## src/rtl/pdm_pkg.sv

```systemverilog
// Shared definitions for the multi-channel PDM delta-sigma modulator.
//   pdm_state_t : shared soft-mute FSM states
//   ORDER_1     : order_sel value selecting the first-order loop
//   ORDER_2     : order_sel value selecting the second-order loop
package pdm_pkg;

    typedef enum logic [1:0] {
        ST_IDLE      = 2'd0,
        ST_RAMP_UP   = 2'd1,
        ST_RUN       = 2'd2,
        ST_RAMP_DOWN = 2'd3
    } pdm_state_t;

    localparam logic ORDER_1 = 1'b0;
    localparam logic ORDER_2 = 1'b1;

endpackage

```

## src/rtl/pdm_dsm_ch.sv

```systemverilog
// One delta-sigma modulator channel: gain scaling, one or two saturating
// integrators, 1-bit quantiser and a sticky overflow flag.
//   clk, rst_n : bit clock, asynchronous active-low reset
//   x          : held signed input sample
//   g          : soft-mute gain, 0 .. 2^RAMP_LOG2
//   idle       : FSM is in IDLE; integrators held at zero, output toggles
//   order      : latched loop order (ORDER_1 / ORDER_2)
//   ovf_clr    : synchronous clear of the overflow flag
//   pdm        : PDM output bit
//   ovf        : sticky integrator-saturation flag
module pdm_dsm_ch
    import pdm_pkg::*;
#(
    parameter int IN_WIDTH  = 37,
    parameter int GUARD     = 4,
    parameter int RAMP_LOG2 = 8
) (
    input  logic                       clk,
    input  logic                       rst_n,
    input  logic signed [IN_WIDTH-1:0] x,
    input  logic [RAMP_LOG2:0]         g,
    input  logic                       idle,
    input  logic                       order,
    input  logic                       ovf_clr,
    output logic                       pdm,
    output logic                       ovf
);

    localparam int ACC_WIDTH = IN_WIDTH + GUARD;
    // Product width: signed sample times unsigned gain (with its sign bit).
    localparam int PW = IN_WIDTH + RAMP_LOG2 + 2;
    // Two extra bits so a sum of three ACC_WIDTH terms cannot wrap before clamping.
    localparam int SW = ACC_WIDTH + 2;

    localparam logic signed [ACC_WIDTH-1:0] MAX_A  = {1'b0, {(ACC_WIDTH-1){1'b1}}};
    localparam logic signed [ACC_WIDTH-1:0] MIN_A  = -MAX_A;
    localparam logic signed [ACC_WIDTH-1:0] FB_POS = ACC_WIDTH'(1) <<< (IN_WIDTH - 1);
    localparam logic signed [ACC_WIDTH-1:0] FB_NEG = -FB_POS;

    logic signed [ACC_WIDTH-1:0] i1, i2, i1_n, i2_n, xs, fb;
    logic signed [PW-1:0]        prod, prod_sh;
    logic signed [SW-1:0]        s1, s2;
    logic                        sat1, sat2, sat;

    always_comb begin
        prod    = PW'(x) * PW'($signed({1'b0, g}));
        prod_sh = prod >>> RAMP_LOG2;
        xs      = ACC_WIDTH'(prod_sh);
        fb      = pdm ? FB_POS : FB_NEG;

        s1   = SW'(i1) + SW'(xs) - SW'(fb);
        sat1 = 1'b0;
        i1_n = ACC_WIDTH'(s1);
        if (s1 > SW'(MAX_A)) begin
            i1_n = MAX_A;
            sat1 = 1'b1;
        end else if (s1 < SW'(MIN_A)) begin
            i1_n = MIN_A;
            sat1 = 1'b1;
        end

        // Second stage integrates the already-clamped first stage.
        s2   = SW'(i2) + SW'(i1_n) - SW'(fb);
        sat2 = 1'b0;
        i2_n = ACC_WIDTH'(s2);
        if (s2 > SW'(MAX_A)) begin
            i2_n = MAX_A;
            sat2 = 1'b1;
        end else if (s2 < SW'(MIN_A)) begin
            i2_n = MIN_A;
            sat2 = 1'b1;
        end

        sat = sat1 | ((order == ORDER_2) & sat2);
    end

    always_ff @(posedge clk or negedge rst_n) begin
        if (!rst_n) begin
            i1  <= '0;
            i2  <= '0;
            pdm <= 1'b0;
            ovf <= 1'b0;
        end else if (idle) begin
            i1  <= '0;
            i2  <= '0;
            pdm <= ~pdm;
            if (ovf_clr) ovf <= 1'b0;
        end else begin
            i1 <= i1_n;
            if (order == ORDER_2) begin
                i2  <= i2_n;
                pdm <= ~i2_n[ACC_WIDTH-1];
            end else begin
                i2  <= '0;
                pdm <= ~i1_n[ACC_WIDTH-1];
            end
            // A saturation on this edge beats a simultaneous clear.
            if (sat)          ovf <= 1'b1;
            else if (ovf_clr) ovf <= 1'b0;
        end
    end

endmodule

```

## src/rtl/pdm_dsm_mc.sv

```systemverilog
// Multi-channel PDM delta-sigma modulator with soft mute/unmute ramp.
//   clk, rst_n : bit clock, asynchronous active-low reset
//   in_data    : NUM_CH packed signed samples, channel 0 in the LSBs
//   in_valid   : one-cycle strobe for a new sample set (also steps the gain)
//   mute       : 1 fades to silence, 0 fades in
//   order_sel  : 0 first-order, 1 second-order (taken only while IDLE)
//   ovf_clr    : clears all overflow flags
//   pdm_out    : one PDM bit per channel
//   ovf        : sticky per-channel saturation flags
//   running    : high only in RUN
// Handshake: in_valid is a strobe with no back-pressure; every asserted
// cycle captures in_data and applies one gain step for the next state.
module pdm_dsm_mc
    import pdm_pkg::*;
#(
    parameter int NUM_CH    = 2,
    parameter int IN_WIDTH  = 37,
    parameter int GUARD     = 4,
    parameter int RAMP_LOG2 = 8
) (
    input  logic                       clk,
    input  logic                       rst_n,
    input  logic [NUM_CH*IN_WIDTH-1:0] in_data,
    input  logic                       in_valid,
    input  logic                       mute,
    input  logic                       order_sel,
    input  logic                       ovf_clr,
    output logic [NUM_CH-1:0]          pdm_out,
    output logic [NUM_CH-1:0]          ovf,
    output logic                       running
);

    localparam logic [RAMP_LOG2:0] G_FULL = {1'b1, {RAMP_LOG2{1'b0}}};
    localparam logic [RAMP_LOG2:0] G_ZERO = '0;
    localparam logic [RAMP_LOG2:0] G_ONE  = {{RAMP_LOG2{1'b0}}, 1'b1};

    pdm_state_t                 state, state_n;
    logic [RAMP_LOG2:0]         g;
    logic [NUM_CH*IN_WIDTH-1:0] hold;
    logic                       order_q;

    always_comb begin
        state_n = state;
        unique case (state)
            ST_IDLE:      if (!mute) state_n = ST_RAMP_UP;
            ST_RAMP_UP:   if (mute) state_n = ST_RAMP_DOWN;
                          else if (g == G_FULL) state_n = ST_RUN;
            ST_RUN:       if (mute) state_n = ST_RAMP_DOWN;
            ST_RAMP_DOWN: if (!mute) state_n = ST_RAMP_UP;
                          else if (g == G_ZERO) state_n = ST_IDLE;
            default:      state_n = ST_IDLE;
        endcase
    end

    // The gain step is chosen by the state being entered, so a strobe that
    // coincides with a transition already ramps in the new direction.
    always_ff @(posedge clk or negedge rst_n) begin
        if (!rst_n) begin
            state   <= ST_IDLE;
            g       <= G_ZERO;
            hold    <= '0;
            order_q <= ORDER_2;
            running <= 1'b0;
        end else begin
            state   <= state_n;
            running <= (state_n == ST_RUN);
            if (state == ST_IDLE) order_q <= order_sel;
            if (in_valid) begin
                hold <= in_data;
                if (state_n == ST_RAMP_UP && g != G_FULL)
                    g <= g + G_ONE;
                else if (state_n == ST_RAMP_DOWN && g != G_ZERO)
                    g <= g - G_ONE;
            end
        end
    end

    for (genvar c = 0; c < NUM_CH; c++) begin : g_ch
        pdm_dsm_ch #(
            .IN_WIDTH  (IN_WIDTH),
            .GUARD     (GUARD),
            .RAMP_LOG2 (RAMP_LOG2)
        ) u_ch (
            .clk     (clk),
            .rst_n   (rst_n),
            .x       (hold[c*IN_WIDTH +: IN_WIDTH]),
            .g       (g),
            .idle    (state == ST_IDLE),
            .order   (order_q),
            .ovf_clr (ovf_clr),
            .pdm     (pdm_out[c]),
            .ovf     (ovf[c])
        );
    end

endmodule

```

## config.mk

```make
export PLATFORM = ihp-sg13g2
export DESIGN_NAME = pdm_dsm_mc
export DESIGN_NICKNAME = d
export VERILOG_FILES = /design/src/rtl/pdm_pkg.sv /design/src/rtl/pdm_dsm_ch.sv /design/src/rtl/pdm_dsm_mc.sv
export SDC_FILE = /design/constraint.sdc
export NUM_CORES = 2
export LEC_CHECK = 0
export BUFFER_PORTS_ARGS = -buffer_cell sg13g2_buf_4
export CORE_ASPECT_RATIO = 0.7
export CORE_MARGIN = 20
export CORE_UTILIZATION = 25
export DETAILED_ROUTE_END_ITERATION = 8
export HOLD_SLACK_MARGIN = 0.12
export PLACE_DENSITY = 0.36
export SLEW_MARGIN = 20
export SYNTH_ARGS = -nofsm -noshare
export SYNTH_HDL_FRONTEND = slang
export SYNTH_SLANG_ARGS = --single-unit
```

## constraint.sdc

```tcl
create_clock -name clk -period 18.8 [get_ports clk]
set_input_delay 1.88 -clock clk [delete_from_list [all_inputs] [get_ports clk]]
set_output_delay 1.88 -clock clk [all_outputs]
set_load 0.02 [all_outputs]
```

## ihp-sg13g2_excerpts/config.mk

```make
# Some lines of ihp-sg13g2/config.mk
# The design's config.mk overrides what is set with ?=.
export DONT_USE_CELLS += \
sg13g2_lgcp_1 \
sg13g2_sighold \
sg13g2_slgcp_1 \
sg13g2_dfrbp_2
export IO_PLACER_V ?= Metal2
export IO_PLACER_H ?= Metal3
export MIN_ROUTING_LAYER    ?= Metal2
export MAX_ROUTING_LAYER    ?= Metal5
```

## ihp-sg13g2_excerpts/tech.lef

```lef
# Some lines of ihp-sg13g2/lef/sg13g2_tech.lef
LAYER Metal2
  TYPE ROUTING ;
  DIRECTION VERTICAL ;
  PITCH 0.48 ;
  WIDTH 0.20 ;
END Metal2
LAYER Metal3
  TYPE ROUTING ;
  DIRECTION HORIZONTAL ;
  PITCH 0.42 ;
  WIDTH 0.20 ;
END Metal3
LAYER Metal4
  TYPE ROUTING ;
  DIRECTION VERTICAL ;
  PITCH 0.48 ;
  WIDTH 0.20 ;
END Metal4
LAYER Metal5
  TYPE ROUTING ;
  DIRECTION HORIZONTAL ;
  PITCH 0.42 ;
  WIDTH 0.20 ;
END Metal5
# Some lines of ihp-sg13g2/lef/sg13g2_stdcell.lef
SITE CoreSite
  CLASS CORE ;
  SIZE 0.48 BY 3.78 ;
END CoreSite
```

## ihp-sg13g2_excerpts/setRC.tcl

```tcl
# Some lines of ihp-sg13g2/setRC.tcl
# Resistance in kohm and capacitance in pF, per um of wire. Final timing uses extracted values instead.
set_layer_rc -layer Metal2 -resistance 2.53519E-03 -capacitance 1.69121E-04
set_layer_rc -layer Metal3 -resistance 1.54329E-03 -capacitance 1.82832E-04
set_layer_rc -layer Metal4 -resistance 6.31424E-04 -capacitance 1.66454E-04
set_layer_rc -layer Metal5 -resistance 6.84051E-04 -capacitance 8.57431E-05
set_wire_rc -signal -resistance 2.07259E-03 -capacitance 1.73072E-04
set_wire_rc -clock -resistance 2.48603E-03 -capacitance 1.44812E-04
```

## ihp-sg13g2_excerpts/cells.lib

```liberty
/* Parts of the Liberty data used for synthesis and timing (excerpt, values as in the source).
   Cells: for some kinds of gate, the type with the most instances after synthesis. It also covers
   part of the worst setup path after synthesis. Some of that path's arcs have their delay table, in
   full. Other cells, attributes and tables are omitted. */
/* ihp-sg13g2/lib/sg13g2_stdcell_typ_1p20V_25C.lib */
library (sg13g2_stdcell_typ_1p20V_25C) {
  delay_model : table_lookup;
  capacitive_load_unit (1,pf);
  leakage_power_unit : "1pW";
  time_unit : "1ns";
  voltage_unit : "1V";
  nom_temperature : 25;
  nom_voltage : 1.2;
  operating_conditions (sg13g2_stdcell_typ_1p20V_25C) {
    process : 1;
    temperature : 25;
    voltage : 1.2;
  }
  lu_table_template (TIMING_DELAY_7x7ds1) {
    variable_1 : input_net_transition;
    variable_2 : total_output_net_capacitance;
  }
  cell (sg13g2_buf_16) {
    area : 45.36;
    pin (X) {
      direction : "output";
      function : "A";
      timing () {
        related_pin : "A";
        timing_sense : positive_unate;
        timing_type : combinational;
        cell_rise (TIMING_DELAY_7x7ds1) {
          index_1 ("0.0186, 0.0966, 0.174, 0.3294, 0.6408, 1.263, 2.5074");
          index_2 ("0.001, 0.3744, 0.624, 1.0368, 1.728, 2.88, 4.8");
          values ( \
            "0.0559696, 0.129942, 0.174003, 0.246122, 0.366899, 0.567565, 0.901839", \
            "0.09361, 0.168776, 0.212744, 0.284899, 0.405533, 0.606663, 0.940961", \
            "0.118026, 0.195208, 0.238981, 0.311206, 0.431669, 0.632459, 0.966917", \
            "0.153532, 0.234971, 0.278392, 0.350112, 0.470125, 0.670778, 1.00496", \
            "0.20233, 0.294003, 0.336776, 0.408536, 0.527923, 0.72739, 1.06152", \
            "0.267844, 0.375442, 0.419163, 0.490642, 0.60992, 0.808407, 1.14129", \
            "0.357741, 0.487835, 0.534002, 0.609052, 0.728364, 0.926306, 1.25873" \
          );
        }
      }
    }
    pin (A) {
      direction : "input";
      capacitance : 0.0170499;
    }
  }
  cell (sg13g2_nand2_1) {
    area : 7.2576;
    cell_leakage_power : 81.2456;
    pin (Y) {
      direction : "output";
      function : "!(A*B)";
    }
    pin (A) {
      direction : "input";
      capacitance : 0.00288593;
    }
    pin (B) {
      direction : "input";
      capacitance : 0.00297812;
    }
  }
  cell (sg13g2_nor2_1) {
    area : 7.2576;
    cell_leakage_power : 82.9235;
    pin (Y) {
      direction : "output";
      function : "!(A+B)";
    }
    pin (A) {
      direction : "input";
      capacitance : 0.00304068;
    }
    pin (B) {
      direction : "input";
      capacitance : 0.00291906;
    }
  }
  cell (sg13g2_o21ai_1) {
    area : 9.072;
    cell_leakage_power : 126.64;
    pin (Y) {
      direction : "output";
      function : "!((A1+A2)*B1)";
    }
    pin (A1) {
      direction : "input";
      capacitance : 0.00337155;
    }
    pin (A2) {
      direction : "input";
      capacitance : 0.0033406;
    }
    pin (B1) {
      direction : "input";
      capacitance : 0.00320963;
    }
  }
  cell (sg13g2_xnor2_1) {
    area : 14.5152;
    cell_leakage_power : 194.767;
    pin (Y) {
      direction : "output";
      function : "!(A^B)";
      timing () {
        related_pin : "B";
        timing_sense : non_unate;
        timing_type : combinational;
        cell_rise (TIMING_DELAY_7x7ds1) {
          index_1 ("0.0186, 0.0966, 0.174, 0.3294, 0.6408, 1.263, 2.5074");
          index_2 ("0.001, 0.0234, 0.039, 0.0648, 0.108, 0.18, 0.3");
          values ( \
            "0.04714, 0.18021, 0.270233, 0.418857, 0.667403, 1.08137, 1.77114", \
            "0.0754391, 0.216223, 0.306536, 0.455278, 0.70431, 1.11826, 1.80917", \
            "0.0931871, 0.250497, 0.341779, 0.490536, 0.739384, 1.15429, 1.84316", \
            "0.117208, 0.310498, 0.410206, 0.56315, 0.812356, 1.22616, 1.91621", \
            "0.149833, 0.402467, 0.524303, 0.697577, 0.959387, 1.37655, 2.06584", \
            "0.191337, 0.52849, 0.685582, 0.903255, 1.20989, 1.66133, 2.36013", \
            "0.243792, 0.692733, 0.905899, 1.19166, 1.58563, 2.13011, 2.91259" \
          );
        }
      }
    }
    pin (A) {
      direction : "input";
      capacitance : 0.00562179;
    }
    pin (B) {
      direction : "input";
      capacitance : 0.00508831;
    }
  }
}
```

### The excerpt's cells in the synthesized netlist

Instances and area:

| library cell | number | total area (sq um) |
|---|---|---|
| nand2_1 | 1388 | 10073.5 |
| o21ai_1 | 1108 | 10051.8 |
| xnor2_1 | 1068 | 15502.2 |
| nor2_1 | 854 | 6198.0 |
| buf_16 | 31 | 1406.2 |
| other types (39) | 6677 | 80508.1 |
| all cells | 11126 | 123739.8 |

### Cell delays on the worst setup path before layout

No wires, ideal clock.

| start of the path | value |
|---|---|
| kind | reg-to-reg |
| launch clock arrival | 0.0000 ns |

Arcs:

| library cell | timing arc | edge in and out | slew at the input (ns) | load capacitance (pF) | arc delay (ns) |
|---|---|---|---|---|---|
| dfrbpq_1 | CLK -> Q | rise -> rise | 0.0000 | 0.0087 | 0.1698 |
| buf_8 | A -> X | rise -> rise | 0.0467 | 0.0379 | 0.0840 |
| buf_16 | A -> X | rise -> rise | 0.0334 | 0.0499 | 0.0728 |
| nand2_1 | A -> Y | rise -> fall | 0.0270 | 0.0057 | 0.0526 |
| xor2_1 | A -> X | fall -> fall | 0.0471 | 0.0051 | 0.1095 |
| xnor2_1 | B -> Y | fall -> rise | 0.0569 | 0.0090 | 0.1098 |
| xor2_1 | A -> X | rise -> rise | 0.1098 | 0.0120 | 0.1782 |
| xor2_1 | A -> X | rise -> rise | 0.1306 | 0.0154 | 0.2051 |
| mux2_1 | S -> X | rise -> fall | 0.1593 | 0.0026 | 0.1938 |
| buf_2 | A -> X | fall -> fall | 0.0344 | 0.0111 | 0.0820 |
| a21o_1 | A2 -> X | fall -> fall | 0.0308 | 0.0026 | 0.1100 |
| buf_2 | A -> X | fall -> fall | 0.0264 | 0.0086 | 0.0750 |
| [... 50 more ...] | -- | -- | -- | -- | -- |
| nand4_1 | A -> Y | rise -> fall | 0.0914 | 0.0023 | 0.0921 |
| or4_1 | D -> X | fall -> fall | 0.0750 | 0.0030 | 0.1672 |
| nor4_1 | A -> Y | fall -> rise | 0.0422 | 0.0025 | 0.1418 |
| and4_1 | C -> X | rise -> rise | 0.1094 | 0.0031 | 0.1754 |
| nand3b_1 | C -> Y | rise -> fall | 0.0399 | 0.0036 | 0.0827 |
| buf_4 | A -> X | fall -> fall | 0.0637 | 0.0111 | 0.0911 |
| and3_2 | C -> X | fall -> fall | 0.0253 | 0.0084 | 0.0963 |
| buf_8 | A -> X | fall -> fall | 0.0306 | 0.0200 | 0.0754 |
| or2_2 | B -> X | fall -> fall | 0.0235 | 0.0168 | 0.1434 |
| buf_16 | A -> X | fall -> fall | 0.0535 | 0.0389 | 0.0865 |
| buf_16 | A -> X | fall -> fall | 0.0244 | 0.0276 | 0.0706 |
| a21o_1 | A2 -> X | fall -> fall | 0.0214 | 0.0014 | 0.1029 |

| end of the path | value |
|---|---|
| arrival | 7.9030 ns |
| required time | 18.6811 ns |
| slack | 10.7781 ns |

==> summary by stage <==
Outcome
The run finished, with violations left. The checks that failed: max-fanout violations.

Logic synthesis
Dividing the synthesized area by the synthesized cell count gives 11.1 µm². In this run, synthesis produced a sequential element count of roughly 260. The commonest cells after synthesis are sg13g2_nand2_1, sg13g2_o21ai_1, sg13g2_xnor2_1.

By area the synthesized netlist is led by sg13g2_xnor2_1, sg13g2_dfrbpq_1, sg13g2_nand2_1. For this run, the number of Yosys warnings is 1. The gate count of the mapped netlist is 11100. The cell taking the most area after synthesis is sg13g2_xnor2_1.

The portion of synthesized cell area occupied by the leading cell type is approximately 13%. The synthesized cell area is between 100000 and 150000 µm². After synthesis, the netlist uses 44 different library cells.

In the synthesized netlist the dominant register cell turns out to be sg13g2_dfrbpq_1. Counting every net in the synthesized netlist gives 11200. The most frequent cell after synthesis is sg13g2_nand2_1. The sequential fraction of the synthesis area is approximately a tenth.

Placement
OpenSTA, run right after detailed placement, puts the worst setup slack at 5540 ps. The placed instances occupy a cell area of ~110000 µm². The count of input and output buffers is 84. The placer's final routability congestion estimate is 0.460. The half-perimeter wire length after detailed placement is 294000 µm.

Timing
At the pin with the least slew margin, the transition time is between 900 and 1000 ps. After layout, the worst setup slack is roughly 5700 ps. The max-slew headroom at the worst pin is between 60% and 70%. In the finished design, the share of the clock period the worst path needs comes to a little over two thirds. The peak clock frequency supported by timing is 0.0766 GHz.

The smallest clock period supported by the final layout is computed as about 13000 ps. The hold violation total from the final report was 0. The sum of negative setup slack is 0 ps.

The largest clock skew in the final design is approximately 27 ps. The number of slew-limit violations in the final report is 0. The post-route worst hold slack is roughly 370 ps. Setup violations remaining at the end of the flow were counted as 0. The number of max-fanout violations in the final report is 1. Setup repair after global routing left no endpoint under its margin.

Floorplanning
The initial utilization of the core area, before any placement, comes to between 20% and 30%. The die area is about 550000 µm². The placeable core region is 492000 µm². The flow inserted 0 tap cells. The count of standard-cell rows is 155. Measured along the x axis, the die boundary spans roughly 900 µm.

In this run the vertical extent of the chip is approximately 630 µm. For this design the top-level I/O count stands at 85.

Critical path
The cell occurring most often along the worst timing path is sg13g2_o21ai_1. The arrival time of the worst setup path is between 10000 and 15000 ps. The maximum fanout encountered on the critical timing path is 8. The type of origin of the critical path is a flip-flop. In this run the worst setup path begins at g[6]. The critical path class is reg -> reg. The worst register-to-register path begins at g[6]. The delay contributed by the slowest stage of the critical path is around 690 ps. STA classifies the critical path endpoint as a flip-flop. STA puts the critical path data required time at around 19000 ps. For this design, the slowest cell found on the critical path is sg13g2_o21ai_1.

Clocking
The clock passes through at most 3 buffers. The number of buffers inserted for hold repair after clock tree synthesis is 0. The cell chosen for the clock root is sg13g2_buf_16. The H-tree level count is 3. For this design, the sink count on the clock tree is around 260. The number of clock buffers inserted by TritonCTS is between 40 and 50. The number of cells upsized or downsized after cts is 0. The post-CTS setup buffer count is 0. The TritonCTS clock tree is built.

The clock insertion delay at the later pin of the skew report is approximately 340 ps. The clock transition at the registers of the reported paths is around 30 ps.

Route
Summed over all layers, the routed wires come to between 300000 and 400000 µm. The routed length per instance is around 33 µm. For this block, the initial DRC count from the detailed router was roughly 3700. The DRC violations left is 0. The count of nets left with antenna violations once routing finished came out at 0. In the routed layout, each cell is associated on average with a via count of slightly below 7. Detailed routing inserted a total of approximately 70000 vias.

The count of TritonRoute iterations in the first routing pass is 5.

Global routing
The number of antenna violations at the first check in global routing is 1. The total congestion overflow after global routing is 0. The total routing resource utilization after global routing is 7.73%. The global-route wire length before repair is 508000 µm.

The number of global-route vias before repair was between 60000 and 70000. The largest net degree at the start of global routing is 9.

Cells and area
The number of nets in the finished design is ~10000. The proportion of layout cells with a drive suffix above 1 is between 2 and 2.5%. The finished cells cover ~110000 µm².

From synthesis to final layout, the design area changed by -7.83%.

Hold path
The class of the tightest hold or removal check is reg -> reg. In this run the most critical hold path is launched from hold[24].

Flow run
The reported max-cap violation count is 0.
## per-layer routing
layer / GRT usage (%) / wire length [µm] / vias up
Metal4: 0.0335 / 7650 / 20
Metal3: 14.0 / 170000 / 1446
Metal5: 0.0198 / 354 / -
Metal2: 17.1 / 168000 / 33200
Metal1: - / - / 35500
## layout make-up
class / count / area (µm²)
diodes: 8 / 43.5
clock buffers: 51 / 2290
fillers: 35700 / 378000
inverters: 419 / 2310
multi-input cells: 8843 / 90800
flip-flops and latches: 255 / 12500
repair buffers: 760 / 6130
## metrics by stage
| step | cells | util [%] |
|---|---|---|
| global placement | 10300 | 22.7 |
| floorplan | 11100 | - |
| CTS | 10300 | 23.2 |
| detailed placement | 10300 | 22.7 |
| finish | 10300 | 23.2 |
| global route | 10300 | 23.2 |
## worst paths after layout
| check | cells after the start | endpoint | slack [ps] |
|---|---|---|---|
| worst max-delay path | 58 | g_ch[1].u_ch.i2[29] | 5750 |
| worst min-delay path | 2 | hold[24] | 370 |
| worst max register to register | 58 | g_ch[1].u_ch.i2[29] | 5750 |
| worst min register to register | 2 | hold[24] | 370 |
| max in group asynchronous | 11 | g_ch[1].u_ch.i2[17] | 14370 |
| min in group asynchronous | 1 | g_ch[0].u_ch.i2[12] | 1810 |
## placed cells by master, fill, tap and decap left out, types with 22 or more instances in the layout
cell	synthesis	layout
sg13g2_nand2_1	1388	1388
sg13g2_o21ai_1	1108	1108
sg13g2_xnor2_1	1068	1068
sg13g2_nor2_1	854	854
sg13g2_a21oi_1	748	748
sg13g2_buf_1	801	676
sg13g2_inv_1	411	411
sg13g2_xor2_1	399	399
sg13g2_and2_1	316	316
sg13g2_nand3_1	304	304
sg13g2_a22oi_1	300	300
sg13g2_nand2b_1	285	285
sg13g2_a21o_1	281	281
sg13g2_nand4_1	268	268
sg13g2_dfrbpq_1	255	255
sg13g2_nor3_1	252	252
sg13g2_a221oi_1	219	219
sg13g2_or2_1	202	202
sg13g2_nor2b_1	173	173
sg13g2_mux2_1	155	155
sg13g2_nor4_1	101	101
sg13g2_and3_1	85	85
sg13g2_buf_4	230	84
sg13g2_nand3b_1	79	79
sg13g2_or3_1	70	70
sg13g2_and4_1	56	56
sg13g2_buf_16	31	50
sg13g2_a21oi_2	31	31
sg13g2_or4_1	26	26
sg13g2_nand2_2	22	22
## worst max-delay path: cells and delay by family, from the launching register on
family          cells  cell delay (ps)
compound gates     22             5020
xor+xnor            8             2030
buf+inv             9             2060
flops               1              250
simple gates       19             3530
## flip-flops by register name, summed over array words and instances, names as in the netlist
signal,flops
order_q,1
g_ch.u_ch.i1,82
g,9
g_ch.u_ch.pdm,2
g_ch.u_ch.ovf,2
g_ch.u_ch.i2,82
running,1
state,2
hold,74
## cells by family (layout without fill, tap and decap cells)
family	count (synthesis)	after routing	synth area share, %
muxes	156	156	2.29
and+or+nand+nor	4529	4529	31.8
other	0	8	0
buffers and inverters	2028	1230	16.5
DFF	255	255	10.1
xor gates and xnor gates	1467	1467	17.2
AOI/OAI and AO/OA	2691	2691	22.1
Power is left out: the tool's default activity adds up to more than one toggle a clock period on the data nets, which glitch-free logic cannot reach.
